The PDK used here is ASAP7 with modified .lib files: the timing, capacitance and power values were changed, while the .lef, .gds and wire RC files are unchanged. All results below are for the modified .lib, and differ from what the original PDK gives.

==> config.mk <==
export PLATFORM = asap7
export DESIGN_NAME = inv_mix_columns_sched_flat
export DESIGN_NICKNAME = d
export VERILOG_FILES = /design/src/rtl/inv_aes_pkg.sv /design/src/rtl/inv_mix_columns_sched_if.sv /design/src/rtl/inv_mix_column_pipe.sv /design/src/rtl/inv_mix_columns_sched.sv /design/src/flat_wrapper.sv
export SDC_FILE = /design/constraint.sdc
export NUM_CORES = 1
export LEC_CHECK = 0
export ABC_CLOCK_PERIOD_IN_PS = 411
export BC_NLDM_LIB_FILES = /design/modified/asap7sc7p5t_AO_RVT_FF_nldm_211120.lib /design/modified/asap7sc7p5t_INVBUF_RVT_FF_nldm_220122.lib /design/modified/asap7sc7p5t_OA_RVT_FF_nldm_211120.lib /design/modified/asap7sc7p5t_SIMPLE_RVT_FF_nldm_211120.lib /design/modified/asap7sc7p5t_SEQ_RVT_FF_nldm_220123.lib
export BUFFER_PORTS_ARGS = -buffer_cell BUFx2_ASAP7_75t_R
export CAP_MARGIN = 10
export CORE_MARGIN = 2.5
export CORE_UTILIZATION = 55
export CORNER = BC
export DETAILED_ROUTE_END_ITERATION = 6
export HOLD_SLACK_MARGIN = 8.0
export PLACE_DENSITY = 0.77
export RECOVER_POWER = 100
export SYNTH_ARGS = -nofsm -noshare
export SYNTH_HDL_FRONTEND = slang
export SYNTH_SLANG_ARGS = --single-unit
==> constraint.sdc <==
# times in ps, capacitances in fF
create_clock -name clk -period 411 [get_ports clk]
set_input_delay 20.55 -clock clk [delete_from_list [all_inputs] [get_ports clk]]
set_output_delay 20.55 -clock clk [all_outputs]
set_load 5 [all_outputs]
==> src/rtl/inv_aes_pkg.sv <==
// Shared definitions for the inverse-AES round datapath.
//   - state_t        : sequencer FSM encoding (IDLE/ISSUE/WAIT/DONE)
//   - NB_COL, COL_BITS, STATE_BITS : state geometry (4 columns of 32 bits)
//   - AES_POLY       : reduction constant for x^8+x^4+x^3+x+1
//   - IMC_C0..IMC_C3 : InvMixColumns coefficients 0e, 0b, 0d, 09
//   - gf_xtime/gf_mul: GF(2^8) arithmetic helpers
package inv_aes_pkg;

  typedef enum logic [1:0] {IDLE, ISSUE, WAIT, DONE} state_t;

  localparam int NB_COL     = 4;
  localparam int COL_BITS   = 32;
  localparam int STATE_BITS = NB_COL * COL_BITS;

  localparam logic [7:0] AES_POLY = 8'h1b;
  localparam logic [7:0] IMC_C0   = 8'h0e;
  localparam logic [7:0] IMC_C1   = 8'h0b;
  localparam logic [7:0] IMC_C2   = 8'h0d;
  localparam logic [7:0] IMC_C3   = 8'h09;

  // Multiply by x: shift with 8-bit wrap, fold the overflowed MSB back in.
  function automatic logic [7:0] gf_xtime(input logic [7:0] a);
    return {a[6:0], 1'b0} ^ (a[7] ? AES_POLY : 8'h00);
  endfunction

  // Shift-and-add multiply; only the set bits of b contribute.
  function automatic logic [7:0] gf_mul(input logic [7:0] a, input logic [7:0] b);
    logic [7:0] acc;
    logic [7:0] p;
    acc = 8'h00;
    p   = a;
    for (int i = 0; i < 8; i++) begin
      if (b[i]) acc = acc ^ p;
      p = gf_xtime(p);
    end
    return acc;
  endfunction

endpackage

==> src/rtl/inv_mix_columns_sched_if.sv <==
// Handshake bundle between the round logic and the InvMixColumns sequencer.
//   in_valid/in_ready/in_data    : state into the sequencer
//   out_valid/out_ready/out_data : transformed state out of the sequencer
// Data is [0:STATE_BITS-1], column-major; column k = bits [32k : 32k+31].
//
// Valid/ready: a transfer happens on a rising clock edge where valid and
// ready are both 1. A producer holds valid and data stable until that edge;
// ready may be asserted independently of valid.
// modport slave  : the sequencer side
// modport master : the producer/consumer side driving the sequencer
interface inv_mix_columns_sched_if;
  import inv_aes_pkg::*;

  logic                  in_valid;
  logic                  in_ready;
  logic [0:STATE_BITS-1] in_data;
  logic                  out_valid;
  logic                  out_ready;
  logic [0:STATE_BITS-1] out_data;

  modport slave (
    input  in_valid, in_data, out_ready,
    output in_ready, out_valid, out_data
  );

  modport master (
    output in_valid, in_data, out_ready,
    input  in_ready, out_valid, out_data
  );
endinterface

==> src/rtl/inv_mix_column_pipe.sv <==
// Single-column InvMixColumns datapath: a combinational 32-bit transform
// followed by COL_LAT register stages. A valid bit and a 2-bit tag travel
// alongside the data so the caller can put each result back in its slot.
// Ports:
//   clk, rst_n          : clock, asynchronous active-low reset (valid/tag)
//   in_valid/in_tag/in_col : column issued this cycle
//   bypass              : pass the column through unmodified
//   out_valid/out_tag/out_col : column leaving the last stage
module inv_mix_column_pipe
  import inv_aes_pkg::*;
#(
  parameter int COL_LAT = 4
) (
  input  logic                clk,
  input  logic                rst_n,
  input  logic                in_valid,
  input  logic [1:0]          in_tag,
  input  logic [COL_BITS-1:0] in_col,
  input  logic                bypass,
  output logic                out_valid,
  output logic [1:0]          out_tag,
  output logic [COL_BITS-1:0] out_col
);

  logic [COL_BITS-1:0] mixed;
  logic [7:0]          b0, b1, b2, b3;

  logic [COL_LAT-1:0]  vld_q;
  logic [1:0]          tag_q [COL_LAT];
  logic [COL_BITS-1:0] col_q [COL_LAT];

  // Byte 0 of a column is its most significant byte here.
  always_comb begin
    b0 = in_col[31:24];
    b1 = in_col[23:16];
    b2 = in_col[15:8];
    b3 = in_col[7:0];
    mixed = {
      gf_mul(b0, IMC_C0) ^ gf_mul(b1, IMC_C1) ^ gf_mul(b2, IMC_C2) ^ gf_mul(b3, IMC_C3),
      gf_mul(b1, IMC_C0) ^ gf_mul(b2, IMC_C1) ^ gf_mul(b3, IMC_C2) ^ gf_mul(b0, IMC_C3),
      gf_mul(b2, IMC_C0) ^ gf_mul(b3, IMC_C1) ^ gf_mul(b0, IMC_C2) ^ gf_mul(b1, IMC_C3),
      gf_mul(b3, IMC_C0) ^ gf_mul(b0, IMC_C1) ^ gf_mul(b1, IMC_C2) ^ gf_mul(b2, IMC_C3)
    };
    if (bypass) mixed = in_col;
  end

  always_ff @(posedge clk or negedge rst_n) begin
    if (!rst_n) begin
      vld_q <= '0;
      for (int i = 0; i < COL_LAT; i++) tag_q[i] <= '0;
    end else begin
      vld_q[0] <= in_valid;
      tag_q[0] <= in_tag;
      for (int i = 1; i < COL_LAT; i++) begin
        vld_q[i] <= vld_q[i-1];
        tag_q[i] <= tag_q[i-1];
      end
    end
  end

  // Data stages need no reset: nothing downstream looks at them without valid.
  always_ff @(posedge clk) begin
    col_q[0] <= mixed;
    for (int i = 1; i < COL_LAT; i++) col_q[i] <= col_q[i-1];
  end

  assign out_valid = vld_q[COL_LAT-1];
  assign out_tag   = tag_q[COL_LAT-1];
  assign out_col   = col_q[COL_LAT-1];

endmodule

==> src/rtl/inv_mix_columns_sched.sv <==
// Sequencer for InvMixColumns: accepts one 128-bit state, issues its four
// columns one per cycle into inv_mix_column_pipe, collects the results by tag
// and presents the full state on a valid/ready output.
// Ports:
//   clk, rst_n : clock, asynchronous active-low reset
//   bus        : inv_mix_columns_sched_if.slave (in_*/out_* handshakes)
//   bypass_i   : only with INV_MIX_COLUMNS_SCHED_BYPASS_EN; latched at accept,
//                1 = columns pass through unmodified with identical timing
//   busy       : a state is in flight (FSM not IDLE)
//   state_dbg  : current FSM state
// Optional feature macro: INV_MIX_COLUMNS_SCHED_BYPASS_EN
module inv_mix_columns_sched
  import inv_aes_pkg::*;
#(
  parameter int COL_LAT = 4
) (
  input  logic                    clk,
  input  logic                    rst_n,
  inv_mix_columns_sched_if.slave  bus,
`ifdef INV_MIX_COLUMNS_SCHED_BYPASS_EN
  input  logic                    bypass_i,
`endif
  output logic                    busy,
  output state_t                  state_dbg
);

  state_t              state_q, state_d;
  logic [1:0]          col_cnt_q;
  logic                rst_done_q;
  logic [COL_BITS-1:0] col_buf [NB_COL];
  logic [COL_BITS-1:0] res_buf [NB_COL];
  logic                accept;
  logic                byp;

  logic                pipe_valid;
  logic [1:0]          pipe_tag;
  logic [COL_BITS-1:0] pipe_col;

  // rst_done_q keeps in_ready low until the first edge after reset release.
  assign bus.in_ready  = (state_q == IDLE) && rst_done_q;
  assign bus.out_valid = (state_q == DONE);
  assign bus.out_data  = {res_buf[0], res_buf[1], res_buf[2], res_buf[3]};
  assign busy          = (state_q != IDLE);
  assign state_dbg     = state_q;
  assign accept        = bus.in_valid && bus.in_ready;

`ifdef INV_MIX_COLUMNS_SCHED_BYPASS_EN
  logic byp_q;
  always_ff @(posedge clk or negedge rst_n) begin
    if (!rst_n)      byp_q <= 1'b0;
    else if (accept) byp_q <= bypass_i;
  end
  assign byp = byp_q;
`else
  assign byp = 1'b0;
`endif

  always_comb begin
    state_d = state_q;
    case (state_q)
      IDLE:  if (accept) state_d = ISSUE;
      ISSUE: if (col_cnt_q == 2'(NB_COL - 1)) state_d = WAIT;
      WAIT:  if (pipe_valid && pipe_tag == 2'(NB_COL - 1)) state_d = DONE;
      DONE:  if (bus.out_ready) state_d = IDLE;
      default: state_d = IDLE;
    endcase
  end

  always_ff @(posedge clk or negedge rst_n) begin
    if (!rst_n) begin
      state_q    <= IDLE;
      col_cnt_q  <= '0;
      rst_done_q <= 1'b0;
      for (int k = 0; k < NB_COL; k++) begin
        col_buf[k] <= '0;
        res_buf[k] <= '0;
      end
    end else begin
      state_q    <= state_d;
      rst_done_q <= 1'b1;
      if (accept) begin
        col_cnt_q <= '0;
        for (int k = 0; k < NB_COL; k++) col_buf[k] <= bus.in_data[COL_BITS*k +: COL_BITS];
      end
      // Wraps back to 0 after the last column.
      if (state_q == ISSUE) col_cnt_q <= col_cnt_q + 2'd1;
      // With short COL_LAT results start landing while still issuing.
      if (pipe_valid) res_buf[pipe_tag] <= pipe_col;
    end
  end

  inv_mix_column_pipe #(.COL_LAT(COL_LAT)) u_pipe (
    .clk       (clk),
    .rst_n     (rst_n),
    .in_valid  (state_q == ISSUE),
    .in_tag    (col_cnt_q),
    .in_col    (col_buf[col_cnt_q]),
    .bypass    (byp),
    .out_valid (pipe_valid),
    .out_tag   (pipe_tag),
    .out_col   (pipe_col)
  );

endmodule

==> src/flat_wrapper.sv <==
// flat-port wrapper written by rule: the top's interface ports become plain ports
module inv_mix_columns_sched_flat import inv_aes_pkg::*;
#(
  parameter int COL_LAT = 4
)
  (clk, rst_n, busy, state_dbg, bus_in_valid, bus_in_data, bus_out_ready, bus_in_ready, bus_out_valid, bus_out_data);
  inv_mix_columns_sched_if bus_i ();
  input  logic clk;
  input  logic rst_n;
  output logic busy;
  output state_t state_dbg;
  input wire logic [$bits(bus_i.in_valid)-1:0] bus_in_valid;
  input wire logic [$bits(bus_i.in_data)-1:0] bus_in_data;
  input wire logic [$bits(bus_i.out_ready)-1:0] bus_out_ready;
  output wire logic [$bits(bus_i.in_ready)-1:0] bus_in_ready;
  output wire logic [$bits(bus_i.out_valid)-1:0] bus_out_valid;
  output wire logic [$bits(bus_i.out_data)-1:0] bus_out_data;
  assign bus_i.in_valid = bus_in_valid;
  assign bus_i.in_data = bus_in_data;
  assign bus_i.out_ready = bus_out_ready;
  assign bus_in_ready = bus_i.in_ready;
  assign bus_out_valid = bus_i.out_valid;
  assign bus_out_data = bus_i.out_data;
  inv_mix_columns_sched #(.COL_LAT(COL_LAT)) u_core (.clk(clk), .rst_n(rst_n), .bus(bus_i), .busy(busy), .state_dbg(state_dbg));
endmodule
==> asap7_excerpts/config.mk <==
# Excerpt of asap7/config.mk
# The design's config.mk overrides what is set with ?=.
export DONT_USE_CELLS          = *x1p*_ASAP7* *xp*_ASAP7*
export DONT_USE_CELLS          += SDF* ICG*
export PLACE_DENSITY ?= 0.60
export MIN_ROUTING_LAYER       ?= M2
export MIN_CLK_ROUTING_LAYER   ?= M4
export MAX_ROUTING_LAYER       ?= M7
==> asap7_excerpts/tech.lef <==
# Excerpt of asap7/lef/asap7_tech_1x_201209.lef
LAYER M1
  TYPE ROUTING ;
  DIRECTION VERTICAL ;
  PITCH 0.036 ;
  WIDTH 0.018 ;
END M1
LAYER M2
  TYPE ROUTING ;
  DIRECTION HORIZONTAL ;
  WIDTH 0.018 ;
  PITCH 0.045 0.036 ;
END M2
LAYER M3
  TYPE ROUTING ;
  DIRECTION VERTICAL ;
  PITCH 0.036 ;
  WIDTH 0.018 ;
END M3
LAYER M4
  TYPE ROUTING ;
  DIRECTION HORIZONTAL ;
  PITCH 0.048 ;
  WIDTH 0.024 ;
END M4
LAYER M5
  TYPE ROUTING ;
  DIRECTION VERTICAL ;
  PITCH 0.048 ;
  WIDTH 0.024 ;
END M5
LAYER M6
  TYPE ROUTING ;
  DIRECTION HORIZONTAL ;
  PITCH 0.064 ;
  WIDTH 0.032 ;
END M6
LAYER M7
  TYPE ROUTING ;
  DIRECTION VERTICAL ;
  PITCH 0.064 ;
  WIDTH 0.032 ;
  TYPE ROUTING ;
  DIRECTION VERTICAL ;
END M7
# Excerpt of asap7/lef/asap7sc7p5t_28_R_1x_220121a.lef
SITE asap7sc7p5t
  CLASS CORE ;
  SIZE 0.054 BY 0.270 ;
END asap7sc7p5t
==> asap7_excerpts/setRC.tcl <==
# Excerpt of asap7/setRC.tcl
# kohm/um and fF/um, for estimates until the routed wires are extracted.
set_layer_rc -layer M2 -resistance 4.62311E-02 -capacitance 1.84542E-01
set_layer_rc -layer M3 -resistance 3.63251E-02 -capacitance 1.53955E-01
set_layer_rc -layer M4 -resistance 2.03083E-02 -capacitance 1.89434E-01
set_layer_rc -layer M5 -resistance 1.93005E-02 -capacitance 1.71593E-01
set_layer_rc -layer M6 -resistance 1.18619E-02 -capacitance 1.76146E-01
set_layer_rc -layer M7 -resistance 1.25311E-02 -capacitance 1.47030E-01
set_wire_rc -signal -resistance 3.23151E-02 -capacitance 1.73323E-01
set_wire_rc -clock -resistance 5.13971E-02 -capacitance 1.44549E-01
==> asap7_excerpts/modified/cells.lib <==
/* Modified .lib (not the original ASAP7 values) */
/* An excerpt, not the whole library; the values are the modified ones that the flow read. It holds,
   for a selection of cell families, the type with the most total area after synthesis of run 1. It
   also covers part of the worst setup path after synthesis of run 1. Delay tables are given for
   some arcs of that path, cut to the rows and columns near its slews and loads. Where several
   tables fit an arc's edges, the slowest sets its delay; tables that set no delay on this path are
   left out. The other tables are samples, cut to their first index points. Units and nominal
   conditions, the same in each file, are given once. Other cells, attributes and tables are
   omitted. */
/* /design/modified/asap7sc7p5t_AO_RVT_FF_nldm_211120.lib (modified) */
library (asap7sc7p5t_AO_RVT_FF_nldm_211120) {
  delay_model : table_lookup;
  capacitive_load_unit (1,ff);
  leakage_power_unit : "1pW";
  time_unit : "1ps";
  voltage_unit : "1V";
  input_threshold_pct_fall : 50;
  input_threshold_pct_rise : 50;
  nom_voltage : 0.77;
  output_threshold_pct_fall : 50;
  output_threshold_pct_rise : 50;
  slew_lower_threshold_pct_fall : 10;
  slew_lower_threshold_pct_rise : 10;
  slew_upper_threshold_pct_fall : 90;
  slew_upper_threshold_pct_rise : 90;
  lu_table_template (delay_template_7x7_x1) {
    variable_1 : input_net_transition;
    variable_2 : total_output_net_capacitance;
  }
  cell (AO21x1_ASAP7_75t_R) {
    area : 0.08748;
    leakage_power () {
      value : 110.72;
    }
    pin (Y) {
      direction : output;
      function : "(A1 * A2) + (B)";
      max_capacitance : 46.08;
      timing () {
        related_pin : "A1";
        timing_sense : positive_unate;
        timing_type : combinational;
        cell_rise (delay_template_7x7_x1) {
          index_1 ("5, 10");
          index_2 ("0.72, 1.44, 2.88");
          values ( \
            "11.6902, 13.8468, 17.7096", \
            "12.5226, 14.6827, 18.5404" \
          );
        }
      }
    }
    pin (A1) {
      direction : input;
      capacitance : 0.508407;
    }
    pin (A2) {
      direction : input;
      capacitance : 0.520022;
    }
    pin (B) {
      direction : input;
      capacitance : 0.52026;
    }
  }
}
/* /design/modified/asap7sc7p5t_INVBUF_RVT_FF_nldm_220122.lib (modified) */
library (asap7sc7p5t_INVBUF_RVT_FF_nldm_211120) {
  lu_table_template (delay_template_7x7_x1) {
    variable_1 : input_net_transition;
    variable_2 : total_output_net_capacitance;
  }
  cell (BUFx2_ASAP7_75t_R) {
    area : 0.0729;
    leakage_power () {
      value : 128.728;
    }
    pin (Y) {
      direction : output;
      function : "A";
      max_capacitance : 92.16;
      timing () {
        related_pin : "A";
        timing_sense : positive_unate;
        timing_type : combinational;
        cell_fall (delay_template_7x7_x1) {
          index_1 ("10, 20");
          index_2 ("2.88, 5.76");
          values ( \
            "14.6583, 17.8766", \
            "17.3225, 20.5431" \
          );
        }
      }
    }
    pin (A) {
      direction : input;
      capacitance : 0.617435;
    }
  }
  cell (INVx1_ASAP7_75t_R) {
    area : 0.04374;
    leakage_power () {
      value : 49.9028;
    }
    pin (Y) {
      direction : output;
      function : "!A";
      max_capacitance : 46.08;
    }
    pin (A) {
      direction : input;
      capacitance : 0.560647;
    }
  }
  cell (INVx4_ASAP7_75t_R) {
    area : 0.08748;
    pin (Y) {
      direction : output;
      function : "!A";
      max_capacitance : 184.32;
      timing () {
        related_pin : "A";
        timing_sense : negative_unate;
        timing_type : combinational;
        cell_fall (delay_template_7x7_x1) {
          index_1 ("40, 80");
          index_2 ("2.88, 5.76");
          values ( \
            "10.2597, 14.6318", \
            "12.6934, 18.4631" \
          );
        }
      }
    }
    pin (A) {
      direction : input;
      capacitance : 2.12651;
    }
  }
}
/* /design/modified/asap7sc7p5t_OA_RVT_FF_nldm_211120.lib (modified) */
library (asap7sc7p5t_OA_RVT_FF_nldm_211120) {
  lu_table_template (delay_template_7x7_x1) {
    variable_1 : input_net_transition;
    variable_2 : total_output_net_capacitance;
  }
  cell (OA211x2_ASAP7_75t_R) {
    area : 0.11664;
    pin (Y) {
      direction : output;
      function : "(A1 * B * C) + (A2 * B * C)";
      max_capacitance : 92.16;
      timing () {
        related_pin : "C";
        timing_sense : positive_unate;
        timing_type : combinational;
        when : "(A1 * A2 * B)";
        cell_fall (delay_template_7x7_x1) {
          index_1 ("5, 10, 20");
          index_2 ("1.44, 2.88");
          values ( \
            "21.4435, 23.738", \
            "22.6498, 24.9548", \
            "25.2415, 27.5504" \
          );
        }
      }
    }
    pin (A1) {
      direction : input;
      capacitance : 0.671046;
    }
    pin (A2) {
      direction : input;
      capacitance : 0.70732;
    }
    pin (B) {
      direction : input;
      capacitance : 0.541901;
    }
    pin (C) {
      direction : input;
      capacitance : 0.554604;
    }
  }
  cell (OA21x2_ASAP7_75t_R) {
    area : 0.10206;
    leakage_power () {
      value : 253.361;
    }
    pin (Y) {
      direction : output;
      function : "(A1 * B) + (A2 * B)";
      max_capacitance : 92.16;
    }
    pin (A1) {
      direction : input;
      capacitance : 0.766763;
    }
    pin (A2) {
      direction : input;
      capacitance : 0.804128;
    }
    pin (B) {
      direction : input;
      capacitance : 0.789038;
    }
  }
}
/* /design/modified/asap7sc7p5t_SIMPLE_RVT_FF_nldm_211120.lib (modified) */
library (asap7sc7p5t_SIMPLE_RVT_FF_nldm_250407) {
  lu_table_template (delay_template_7x7) {
    variable_1 : input_net_transition;
    variable_2 : total_output_net_capacitance;
  }
  power_lut_template (power_template_7x7) {
    variable_1 : input_transition_time;
    variable_2 : total_output_net_capacitance;
  }
  cell (AND3x1_ASAP7_75t_R) {
    area : 0.08748;
    cell_leakage_power : 110.265;
    leakage_power () {
      value : 110.265;
    }
    pin (Y) {
      direction : output;
      function : "(A * B * C)";
      max_capacitance : 46.08;
      timing () {
        related_pin : "A";
        timing_sense : positive_unate;
        timing_type : combinational;
        cell_rise (delay_template_7x7) {
          index_1 ("5, 10, 20");
          index_2 ("0.72, 1.44");
          values ( \
            "12.1861, 14.1667", \
            "13.1577, 15.1272", \
            "15.0834, 17.0633" \
          );
        }
      }
    }
    pin (A) {
      direction : input;
      capacitance : 0.601056;
    }
    pin (B) {
      direction : input;
      capacitance : 0.563451;
    }
    pin (C) {
      direction : input;
      capacitance : 0.593784;
    }
  }
  cell (NAND2x1_ASAP7_75t_R) {
    area : 0.08748;
    cell_leakage_power : 133.632;
    leakage_power () {
      value : 133.632;
    }
    pin (Y) {
      direction : output;
      function : "(!A) + (!B)";
      max_capacitance : 46.08;
      timing () {
        related_pin : "A";
        timing_sense : negative_unate;
        timing_type : combinational;
        cell_rise (delay_template_7x7) {
          index_1 ("5, 10, 20");
          index_2 ("0.72, 1.44");
          values ( \
            "5.81621, 7.3179", \
            "7.04549, 8.55615", \
            "9.22072, 11.0182" \
          );
        }
      }
      internal_power () {
        related_pin : "B";
        rise_power (power_template_7x7) {
          index_1 ("5, 10, 20");
          index_2 ("0.72, 1.44, 2.88");
          values ( \
            "0.362589, 0.396427, 0.427388", \
            "0.330702, 0.36006, 0.394208", \
            "0.31943, 0.336993, 0.360555" \
          );
        }
      }
    }
    pin (A) {
      direction : input;
      capacitance : 1.18688;
    }
    pin (B) {
      direction : input;
      capacitance : 1.1886;
    }
  }
  cell (NOR2x1_ASAP7_75t_R) {
    area : 0.08748;
    cell_leakage_power : 111.012;
    leakage_power () {
      value : 111.012;
    }
    pin (Y) {
      direction : output;
      function : "(!A * !B)";
      max_capacitance : 46.08;
    }
    pin (A) {
      direction : input;
      capacitance : 1.35091;
    }
    pin (B) {
      direction : input;
      capacitance : 1.3692;
    }
  }
  cell (NOR2x2_ASAP7_75t_R) {
    area : 0.1458;
    pin (Y) {
      direction : output;
      function : "(!A * !B)";
      max_capacitance : 92.16;
      timing () {
        related_pin : "A";
        timing_sense : negative_unate;
        timing_type : combinational;
        cell_rise (delay_template_7x7) {
          index_1 ("10, 20, 40");
          index_2 ("2.88, 5.76, 11.52, 23.04");
          values ( \
            "11.1297, 15.3343, 23.6273, 40.0986", \
            "13.2868, 17.953, 26.3242, 42.8461", \
            "16.2061, 21.7909, 31.3185, 48.1581" \
          );
        }
      }
    }
    pin (A) {
      direction : input;
      capacitance : 2.6143;
    }
    pin (B) {
      direction : input;
      capacitance : 2.76096;
    }
  }
  cell (OR2x2_ASAP7_75t_R) {
    area : 0.08748;
    cell_leakage_power : 225.346;
    leakage_power () {
      value : 225.346;
    }
    pin (Y) {
      direction : output;
      function : "(A) + (B)";
      max_capacitance : 92.16;
      timing () {
        related_pin : "A";
        timing_sense : positive_unate;
        timing_type : combinational;
        cell_rise (delay_template_7x7) {
          index_1 ("5, 10, 20");
          index_2 ("1.44, 2.88, 5.76");
          values ( \
            "10.8556, 12.6456, 15.8012", \
            "12.0417, 13.8271, 16.9886", \
            "14.2773, 16.0626, 19.2157" \
          );
        }
      }
    }
    pin (A) {
      direction : input;
      capacitance : 0.602825;
    }
    pin (B) {
      direction : input;
      capacitance : 0.600644;
    }
  }
  cell (TIEHIx1_ASAP7_75t_R) {
    area : 0.04374;
    cell_leakage_power : 2.17941;
    leakage_power () {
      value : 2.17941;
    }
    pin (H) {
      direction : output;
      function : "1";
    }
  }
  cell (XNOR2x2_ASAP7_75t_R) {
    area : 0.16038;
    cell_leakage_power : 324.167;
    leakage_power () {
      value : 324.167;
    }
    pin (Y) {
      direction : output;
      function : "(A * B) + (!A * !B)";
      max_capacitance : 92.16;
      timing () {
        related_pin : "B";
        timing_sense : non_unate;
        timing_type : combinational;
        cell_rise (delay_template_7x7) {
          index_1 ("5, 10");
          index_2 ("1.44, 2.88");
          values ( \
            "16.4271, 18.2683", \
            "17.6159, 19.4514" \
          );
        }
      }
      timing () {
        related_pin : "B";
        timing_sense : negative_unate;
        timing_type : combinational;
        when : "!A";
        cell_fall (delay_template_7x7) {
          index_1 ("5, 10, 20");
          index_2 ("1.44, 2.88");
          values ( \
            "19.8936, 21.9953", \
            "20.8657, 22.9633", \
            "22.413, 24.5117" \
          );
        }
      }
      internal_power () {
        related_pin : "B";
        rise_power (power_template_7x7) {
          index_1 ("5, 10");
          index_2 ("1.44, 2.88, 5.76");
          values ( \
            "1.70408, 1.73097, 1.75379", \
            "1.6878, 1.71308, 1.7373" \
          );
        }
      }
    }
    pin (A) {
      direction : input;
      capacitance : 0.963194;
    }
    pin (B) {
      direction : input;
      capacitance : 0.902763;
    }
  }
}
/* /design/modified/asap7sc7p5t_SEQ_RVT_FF_nldm_220123.lib (modified) */
library (asap7sc7p5t_SEQ_RVT_FF_nldm_220123) {
  lu_table_template (delay_template_7x7) {
    variable_1 : input_net_transition;
    variable_2 : total_output_net_capacitance;
  }
  power_lut_template (passive_power_template_7x1) {
    variable_1 : input_transition_time;
  }
  cell (DFFASRHQNx1_ASAP7_75t_R) {
    area : 0.37908;
    leakage_power () {
      value : 305.074;
    }
    pin (QN) {
      direction : output;
      function : "IQN";
      max_capacitance : 46.08;
      timing () {
        related_pin : "CLK";
        timing_sense : non_unate;
        timing_type : rising_edge;
        cell_rise (delay_template_7x7) {
          index_1 ("5, 10");
          index_2 ("5.76, 11.52, 23.04");
          values ( \
            "61.0219, 78.9666, 112.521", \
            "62.6852, 80.6702, 114.152" \
          );
        }
      }
    }
    pin (CLK) {
      direction : input;
      capacitance : 0.588688;
      internal_power () {
        when : "(!D * !RESETN * !SETN * !QN)";
        rise_power (passive_power_template_7x1) {
          index_1 ("5, 10, 20");
          values ( \
            "0.357915, 0.352736, 0.34772" \
          );
        }
      }
    }
    pin (D) {
      direction : input;
      capacitance : 0.729412;
    }
    pin (RESETN) {
      direction : input;
      capacitance : 0.939404;
    }
    pin (SETN) {
      direction : input;
      capacitance : 1.36242;
    }
    ff (IQN,IQNN) {
      clear : "!SETN";
      clocked_on : "CLK";
      next_state : "!D";
      preset : "!RESETN";
    }
  }
}
Results with the modified .lib:
======== The excerpt's cells in the synthesized netlist of run 1 ========
cells by type
  cell type         number  area (µm²)
  DFFASRHQNx1       273     103.489
  XNOR2x2           125     20.048
  NAND2x1           195     17.059
  OA21x2            131     13.370
  INVx1             303     13.253
  AO21x1            131     11.460
  OA211x2           64      7.465
  NOR2x1            77      6.736
  AND3x1            68      5.949
  BUFx2             72      5.249
  NOR2x2            21      3.062
  OR2x2             2       0.175
  INVx4             1       0.087
  TIEHIx1           1       0.044
  other types (12)  239     55.535
  total             1,703   262.979

======== Cell delays on the worst setup path before layout of run 1 ========
OpenSTA, ideal clock, no wires.
start of the path
  path kind ............................... register to register
  clock arrival at the launching flip-flop .. 0.0 ps
arcs
  cell type    pins     edge in and out  input slew (ps)  output load (fF)  cell delay (ps)
  DFFASRHQNx1  CLK->QN  rise->rise       0.0              6.75              62.4
  INVx4        A->Y     rise->fall       53.9             4.57              14.0
  BUFx2        A->Y     fall->fall       18.4             5.45              19.8
  OA211x2      C->Y     fall->fall       14.2             2.61              25.6
  NOR2x2       A->Y     fall->rise       11.3             6.10              16.2
  XNOR2x2      A->Y     rise->fall       24.3             1.77              23.9
  XOR2x2       B->Y     fall->rise       7.8              0.90              19.2
  XNOR2x2      B->Y     rise->fall       6.1              2.31              21.4
  XNOR2x2      B->Y     fall->rise       8.7              1.46              17.3
  XNOR2x1      A->Y     rise->rise       7.3              0.73              12.1
at the end point
  data arrival time ....................... 231.8 ps
  required time ........................... 394.2 ps
  path slack .............................. 162.4 ps

Results with the modified .lib:
==> results of run 1 <==
-- cell type report --
| type | count | share of cell area |
|---|---|---|
| Clock buffer | 29 | 0.0233 |
| Clock inverter | 8 | 0.00345 |
| Inverter | 305 | 0.0390 |
| Multi-Input combinational cell | 909 | 0.294 |
| Sequential cell | 401 | 0.411 |
| Tap cell | 160 | 0.0136 |
| Tie cell | 274 | 0.0350 |
| Timing Repair Buffer | 847 | 0.181 |
-- registers in the layout, summed over array words and instances (netlist names) --
| signal | cells |
|---|---|
| u_core.bus.out_data | 128 |
| u_core.col_buf | 128 |
| u_core.col_cnt_q | 2 |
| u_core.rst_done_q | 1 |
| u_core.state_dbg | 2 |
| u_core.u_pipe.col_q | 128 |
| u_core.u_pipe.out_tag | 2 |
| u_core.u_pipe.tag_q | 6 |
| u_core.u_pipe.vld_q | 4 |
-- cell usage after synthesis (all sizes together) --
cell       count
INV          305
DFFASRHQN    273
NAND2        195
XNOR2        175
AO21         131
OA21         131
DFFHQN       128
NOR2          98
BUF           87
AND3          68
OA211         64
XOR2          40
AND2           3
OR2            2
AO32           1
OR3            1
TIEHI          1
-- layer usage --
layer / share of wire / vias up
M4: 0.14 / 233
M1: - / 6949
M7: 0.00044 / -
M6: 0.00015 / 2
M5: 0.044 / 4
M3: 0.52 / 1761
M2: 0.30 / 10247
-- kinds of logic (layout without fill, tap and decap cells) --
logic type / count (synthesis) / count (layout) / share of synthesized area
other cells: 1 / 274 / 0.000166
compound gates: 327 / 327 / 0.123
flops: 401 / 401 / 0.535
simple gates: 367 / 367 / 0.127
buf+inv: 392 / 1189 / 0.0799
xor+xnor: 215 / 215 / 0.134
-- placed cells by master (no fill, tap or decap), types with 50 or more instances in the layout --
cell type / Yosys / layout
AND3x1: 68 / 68
AO21x1: 131 / 131
BUFx2: 72 / 842
DFFASRHQNx1: 273 / 273
DFFHQNx1: 128 / 128
INVx1: 303 / 305
NAND2x1: 195 / 195
NOR2x1: 77 / 80
OA211x2: 64 / 64
OA21x2: 131 / 131
TIEHIx1: 1 / 274
XNOR2x1: 50 / 50
XNOR2x2: 125 / 125
-- through the flow --
stage	std cells	hold slack (ps)	setup slack (ps)	instance area, um2
3_5_place_dp	2335	22.0	125	293
3_3_place_gp	2335	22.3	128	293
5_1_grt	2933	5.30	63.8	343
2_1_floorplan	1976	2.13	162	275
4_1_cts	2847	-5.61	120	337
6_report	2933	5.60	65.3	343
-- path summary, 6_finish.rpt --
kind	start	endpoint	slack, ps	cells after the start
max	u_core.col_cnt_q[0]$_DFFE_PN0P_	u_core.u_pipe.col_q[0][8]$_DFF_P_	65	8
min	bus_in_data[105]	u_core.col_buf[105]$_DFFE_PN0P_	6	6
max reg2reg	u_core.col_cnt_q[0]$_DFFE_PN0P_	u_core.u_pipe.col_q[0][8]$_DFF_P_	65	8
min reg2reg	u_core.u_pipe.col_q[2][30]$_DFF_P_	u_core.u_pipe.col_q[3][30]$_DFF_P_	26	1
max in group asynchronous	rst_n	u_core.col_buf[97]$_DFFE_PN0P_	247	6
min in group asynchronous	rst_n	u_core.col_buf[73]$_DFFE_PN0P_	23	5
-- worst min-delay path, cell delays in order --
cell and delay, ps:
BUFx2 9, BUFx2 10, BUFx2 10, BUFx2 10
AO21x1 13, BUFx2 11
==> results.cfg, run 1 <==
[run_status]
status = finished with violations
violations = capacitance limit, slew limit

[floorplanning]
io_pins = 265
die_w_um = 26.9
fp.dieArea_um2 = 722
fp.dieH_um = 26.9
rows = 80
core_um2 = 471
initial_core_util = 0.558

[timing]
finalSetupTns_ps = 0
slew_headroom = -0.299
setup_violations = 0
min_period_over_period = 0.841
fmax_ghz = 2.89
fin_worst_skew_ps = 9.16
finalHoldViolations = 0
maxSlewViolCount = 60
rsz0062_at_grt = no
worstMarginPinSlew_ps = 416
period_needed_ps = 346

[synth]
synth-warning-count = 1
seq_area_frac_synth = 0.535
netlist_instances = 1703
synth_top_cell_area_share = 0.394
synth.area.top_cells = DFFASRHQNx1 (39%), DFFHQNx1 (14%), XNOR2x2 (7.6%)
synth_cell_type_count = 26
synth_largest_area_cell = DFFASRHQNx1
synth_area_per_cell_um2 = 0.154
mappedNetlistArea_um2 = 263
synth-seq-cells = 401

[grt]
grt-ovfl-total = 0
grt_util_m3 = 0.225
grt_pass1_vias = 16859
top_usage_layer = M3
grtUsagem4 = 0.0344
m2_usage = 0.215
grt_pass1_wl_mm = 9.60
track_usage = 0.103
grt_start_max_net_pins = 79

[drt]
routed-wl-m3_mm = 3.51
wl_m4_um = 938
wl_m2_mm = 2.01
drt_iter0_markers = 636
post_drt_wl_per_cell_um = 2.30
vias = 19196
drc = 0
routed_via_density = 6.54
dr.pass1.iters = 4
routed_wl_mm = 6.75
ant_nets = 0

[cells_and_area]
area_growth_pct = 30.4
regArea_um2 = 141
drive_above_1_share = 0.453
n_antenna_cell = 0
fill_cells = 1958
nNetsFinal = 2891
final_core_util = 0.727
multi_input_area_um2 = 101

[clock_network]
clock_latency_ps = 63
cts.clk_slew.worst_paths_ps = 21
clock-root-buffer = BUFx8
clock_path_buffers = 3
cts_setup_buffers = 0
numCtsBuffers = 21
clkSinkCount = 401
cts.htree.levels = 1
tritoncts = done
ctsHoldBuffers = 475

[critical_path]
path_class = flop to flop
crit_slowest_cell = INVx1
path_buf_inv = 1
cp_common_cell = XNOR2x1
path_max_fanout = 35
setup.worst_path.end_class = flop
max_stage_delay_ps = 70
worstPathArrival_ps = 392
required_ps = 457
crit_path_start_kind = flop
crit_family = XOR/XNOR gates
cp_cell_sequence = INVx1 > OA211x2 > NOR2x1 > XOR2x2 > XNOR2x2 > XNOR2x1 > XNOR2x1 > XNOR2x1

[placement]
portBuffers = 264
place.gp.congestion = 0.583
dp_hpwl_mm = 4.25

[min_path]
hp-class = input pin to flop

[run]
cap_violations = 1
Power of run 1 is left out: the tool's default activity adds up to more than one toggle a clock period on the data nets, which glitch-free logic cannot reach.
==> inputs of run 2 (changes only) <==
--- a/config.mk
+++ b/config.mk
@@ -5,7 +5,8 @@
 export SDC_FILE = /design/constraint.sdc
 export NUM_CORES = 1
 export LEC_CHECK = 0
-export ABC_CLOCK_PERIOD_IN_PS = 411
+export ABC_AREA = 1
+export ABC_CLOCK_PERIOD_IN_PS = 340
 export BC_NLDM_LIB_FILES = /design/modified/asap7sc7p5t_AO_RVT_FF_nldm_211120.lib /design/modified/asap7sc7p5t_INVBUF_RVT_FF_nldm_220122.lib /design/modified/asap7sc7p5t_OA_RVT_FF_nldm_211120.lib /design/modified/asap7sc7p5t_SIMPLE_RVT_FF_nldm_211120.lib /design/modified/asap7sc7p5t_SEQ_RVT_FF_nldm_220123.lib
 export BUFFER_PORTS_ARGS = -buffer_cell BUFx2_ASAP7_75t_R
 export CAP_MARGIN = 10
==> constraint.sdc (replaced) <==
# times in ps, capacitances in fF
create_clock -name clk -period 340 [get_ports clk]
set_input_delay 17 -clock clk [delete_from_list [all_inputs] [get_ports clk]]
set_output_delay 17 -clock clk [all_outputs]
set_load 5 [all_outputs]
Results with the modified .lib:
==> run 2 against run 1 <==
  * The run still ends with capacitance limit, slew limit unresolved
  * Synthesized area up 4.8%
  * Final area is 5.8% higher
  * Clock skew decreased by 0.13 ps
  * Via count up 9.7%
  * Global-route usage increased by 0.21 points
  * Sequential share of layout area shrank 2.3 points
  * Wire length up 12%
  * Flip-flop and latch count unchanged
  * Register-to-register slack worse by 27 ps
  * Count of clock-buffer cells in the layout down 3
==> results.cfg, run 2 <==
[run_status]
status = finished with violations
violations = capacitance limit, slew limit

[clock_network]
cts.htree.levels = 1
cts.clk_slew.worst_paths_ps = 14
tritoncts = done
clock_path_buffers = 3
clock_latency_ps = 65
numCtsBuffers = 21
clkSinkCount = 401
clock-root-buffer = BUFx8

[synth]
seq_area_frac_synth = 0.511
synth_top_cell_area_share = 0.376
netlist_instances = 1836
synth_common_cells = INVx1 (321), AO21x1 (274), DFFASRHQNx1 (273)
synthArstFlopShare = 0.681
synthFlopType = DFFASRHQNx1
synth-seq-cells = 401
mappedNetlistArea_um2 = 276
synth_largest_area_cell = DFFASRHQNx1
synth_area_per_cell_um2 = 0.150
synth.area.top_cells = DFFASRHQNx1 (38%), DFFHQNx1 (14%), XOR2x2 (11%)
synth-warning-count = 1
yosys.cell_count.top_type = INVx1
synth_cell_type_count = 28

[placement]
dp_hpwl_mm = 4.37
placed_area_um2 = 308
place.gp.congestion = 0.563
portBuffers = 264

[timing]
maxSlewViolCount = 77
setup_violations = 0
fmax_ghz = 3.31
finalSetupTns_ps = 0
period_needed_ps = 302
worstMarginPinSlew_ps = 416
min_period_over_period = 0.888
fin_worst_skew_ps = 9.03
rsz0062_at_grt = no
finalHoldViolations = 0
slew_headroom = -0.300

[floorplanning]
fp.dieH_um = 27.4
fp.dieArea_um2 = 750
io_pins = 265
core_um2 = 494
rows = 82
die_w_um = 27.4
initial_core_util = 0.558

[grt]
track_usage = 0.105
grt_pass1_vias = 18175
grt_start_max_net_pins = 93
grt_pass1_wl_mm = 10.3
grt-ovfl-total = 0

[drt]
routed-wl-m3_mm = 3.88
routed_via_density = 6.65
wl_m4_mm = 1.10
routed_wl_mm = 7.55
drt_iter0_markers = 505
vias = 21051
ant_nets = 0
post_drt_wl_per_cell_um = 2.38
dr.pass1.iters = 5
drc = 0
wl_m2_mm = 2.24

[cells_and_area]
layout_common_cells = BUFx2 (933), INVx1 (326), AO21x1 (274), TIEHIx1 (274), DFFASRHQNx1 (273)
drive_above_1_share = 0.410
design_area_um2 = 363
area_growth_pct = 31.6
n_antenna_cell = 0
nNetsFinal = 3119
layout_commonest_cell = BUFx2

[critical_path]
max_stage_delay_ps = 51
r2r_setup_slack_ps = 38
crit_slowest_cell = DFFASRHQNx1
path_buf_inv = 3
crit_family = XOR/XNOR gates
cp_common_cell = XOR2x2
cp_cell_sequence = BUFx2 > BUFx6f > NAND2x1 > NAND3x1 > NAND2x1 > INVx1 > XOR2x2 > XOR2x2 > XNOR2x2 > XOR2x1 > XOR2x2
setup.worst_path.end_class = flop
crit_path_start_kind = flop
worstPathArrival_ps = 353
required_ps = 391
path_class = flop to flop
path_max_fanout = 33

[run]
cap_violations = 1

[min_path]
hp-class = input pin to flop
## run 2: cell type report
type                            instances  area, um2
Tie cell                              274       12.0
Fill cell                            1929        131
Timing Repair Buffer                  940       68.9
Clock inverter                         12       1.57
Tap cell                              164       4.78
Clock buffer                           26       7.49
Multi-Input combinational cell       1026        113
Inverter                              323       14.2
Sequential cell                       401        141
## run 2: stage by stage
step | hold slack, ps | cells | util | setup slack (ps)
finish | 10.0 | 3166 | 0.735 | 38.0
global route | 7.62 | 3166 | 0.735 | 35.7
CTS | -10.6 | 3034 | 0.717 | 59.5
detailed placement | 28.7 | 2489 | 0.624 | 57.5
global placement | 28.6 | 2489 | 0.624 | 58.8
floorplan | -1.42 | 2109 | - | 87.7
## run 2: worst reg2reg max path: cells and delay by family (launching register included)
family | cells | stage delay, ps
and+or+nand+nor | 3 | 54
DFF | 1 | 51
buffers and inverters | 3 | 77
xor gates and xnor gates | 5 | 110
## run 2: worst paths after layout
kind,start,endpoint,depth (start not counted)
max in group asynchronous,rst_n,u_core.bus.out_data[23]$_DFFE_PN0P_,7
setup reg to reg,u_core.col_cnt_q[0]$_DFFE_PN0P_,u_core.u_pipe.col_q[0][5]$_DFF_P_,11
setup / recovery,u_core.col_cnt_q[0]$_DFFE_PN0P_,u_core.u_pipe.col_q[0][5]$_DFF_P_,11
min in group asynchronous,rst_n,u_core.col_buf[61]$_DFFE_PN0P_,6
hold / removal,bus_in_data[112],u_core.col_buf[112]$_DFFE_PN0P_,7
hold reg to reg,u_core.u_pipe.col_q[2][15]$_DFF_P_,u_core.u_pipe.col_q[3][15]$_DFF_P_,1
## run 2: cells by family after synthesis
family / Yosys count / synth area share
other cells: 1 / 0.000159
compound gates: 347 / 0.119
simple gates: 419 / 0.138
flops: 401 / 0.511
buf+inv: 408 / 0.0787
xor+xnor: 260 / 0.154
## run 2: timing repair
item	4_1_cts	5_1_grt
hold endpoints to repair	222	70
hold buffers	507	132
endpoints found under the setup margin	0	0
setup buffers	0	0
## run 2: layer usage
| metal | track usage | vias up |
|---|---|---|
| M1 | - | 7521 |
| M2 | 0.227 | 11134 |
| M3 | 0.227 | 2116 |
| M4 | 0.0353 | 278 |
| M5 | 0.0202 | 2 |
| M6 | 0 | 0 |
| M7 | 0 | - |
Power of run 2 is left out for the same reason.
==> inputs of run 3 (changes only) <==
--- a/config.mk
+++ b/config.mk
@@ -15,7 +15,7 @@
 export CORNER = BC
 export DETAILED_ROUTE_END_ITERATION = 6
 export HOLD_SLACK_MARGIN = 8.0
-export PLACE_DENSITY = 0.77
+export PLACE_DENSITY = 0.82
 export RECOVER_POWER = 100
 export SYNTH_ARGS = -nofsm -noshare
 export SYNTH_HDL_FRONTEND = slang
Results with the modified .lib:
==> run 3 against run 2 <==
  * The run now ends clean
  * Wire length unchanged
  * First-iteration DRC count up 18%
  * Via count down 0.43%
  * Maximum frequency decreased by 3.4%
  * Global-route usage is 0.060 points higher
  * Critical path type unchanged
  * Core utilization hardly changed
  * Clock skew grew 1.6 ps
==> results.cfg, run 3 (synthesized netlist as in run 2, its figures left out) <==
[floorplanning]
initial_core_util = 0.558
core_um2 = 494
rows = 82
fp.dieH_um = 27.4
fp.dieArea_um2 = 750
io_pins = 265
die_w_um = 27.4

[timing]
hold_ws_ps = 9.20
slew_headroom = 0.232
finalSetupTns_ps = 0
min_period_over_period = 0.919
rsz0062_at_grt = no
fmax_ghz = 3.20
maxSlewViolCount = 0
period_needed_ps = 313
worstMarginPinSlew_ps = 246
finalHoldViolations = 0
setup_violations = 0
fin_worst_skew_ps = 10.7

[critical_path]
max_stage_delay_ps = 57
path_max_fanout = 93
path_class = flop to flop
cp_cell_sequence = BUFx24 > NAND2x1 > NAND2x1 > NAND2x1 > XOR2x2 > XNOR2x2 > XOR2x1 > XOR2x1 > XOR2x2 > XOR2x1
required_ps = 391
setup.worst_path.end_class = flop
crit_path_start_kind = flop
crit_slowest_cell = DFFASRHQNx1
worstPathArrival_ps = 364
reg2regPathDepth = 10

[drt]
wl_m4_mm = 1.17
ant_nets = 0
dr.pass1.iters = 4
wl_m2_mm = 2.18
routed-wl-m3_mm = 3.84
drt_iter0_markers = 598
routed_wl_mm = 7.55
drc = 0
post_drt_wl_per_cell_um = 2.40
routed_via_density = 6.67
vias = 20961

[cells_and_area]
design_area_um2 = 363
area_growth_pct = 31.6
stdcell_count = 3142
drive_above_1_share = 0.407
layout_commonest_cell = BUFx2
layout_common_cells = BUFx2 (908), INVx1 (323), AO21x1 (274), TIEHIx1 (274), DFFASRHQNx1 (273)
nNetsFinal = 3095
n_antenna_cell = 0

[clock_network]
clock_path_buffers = 3
ctsHoldBuffers = 505
numCtsBuffers = 21
cts.htree.levels = 1
clock_latency_ps = 67
cts.clk_slew.worst_paths_ps = 16
clock-root-buffer = BUFx8
cts_setup_buffers = 0
clkSinkCount = 401
tritoncts = done

[placement]
dp.cells = 2478
placed_area_um2 = 307
place.gp.congestion = 0.568
dp_hpwl_mm = 4.31
portBuffers = 264

[run_status]
status = finished clean

[grt]
grt_pass1_wl_mm = 10.3
grt_pass1_vias = 18425
grt_start_max_net_pins = 94
track_usage = 0.106
grt-ovfl-total = 0

[run]
cap_violations = 0

[min_path]
whs_path_depth = 7
hp-class = input pin to flop
[run 3: cell types whose count changed in the layout (fill, tap and decap cells not counted), sizes merged]
cell     before  now
BUF         966  941
CKINVDC       2    8
INV         333  328
[run 3: area by class of cell]
cell class              count  area (um2)
well taps                 164        4.78
inverters                 323        14.1
fillers                  1837         131
flip-flops and latches    401         141
repair buffers            916        67.4
clock inverters            13        3.24
clock buffers              25        7.09
tie cells                 274        12.0
multi-input cells        1026         113
[run 3: stage by stage]
step | util | worst slack (ps)
floorplan | - | 87.7
CTS | 0.718 | 60.7
finish | 0.734 | 27.4
global route | 0.734 | 22.5
detailed placement | 0.622 | 59.4
global placement | 0.622 | 64.7
[run 3: critical path: cells and delay by family (launching register included)]
family                 cells  cell delay, ps
XOR/XNOR                   6             120
flip-flops                 1              57
buffers and inverters      1              30
AND/OR/NAND/NOR            3              51
[run 3: path summary, 6_finish.rpt]
check	from	to	slack [ps]
setup / recovery	u_core.col_cnt_q[0]$_DFFE_PN0P_	u_core.u_pipe.col_q[0][28]$_DFF_P_	27
hold / removal	bus_in_data[120]	u_core.col_buf[120]$_DFFE_PN0P_	9
setup reg to reg	u_core.col_cnt_q[0]$_DFFE_PN0P_	u_core.u_pipe.col_q[0][28]$_DFF_P_	27
hold reg to reg	u_core.u_pipe.col_q[1][7]$_DFF_P_	u_core.u_pipe.col_q[2][7]$_DFF_P_	24
max in group asynchronous	rst_n	u_core.bus.out_data[13]$_DFFE_PN0P_	218
min in group asynchronous	rst_n	u_core.col_buf[11]$_DFFE_PN0P_	23
[run 3: layer usage]
metal	GRT usage	share of wire
M2	0.221	0.29
M3	0.229	0.51
M4	0.0395	0.15
M5	0.0228	0.048
M6	0	0
M7	0	0
Power of run 3 is left out for the same reason.
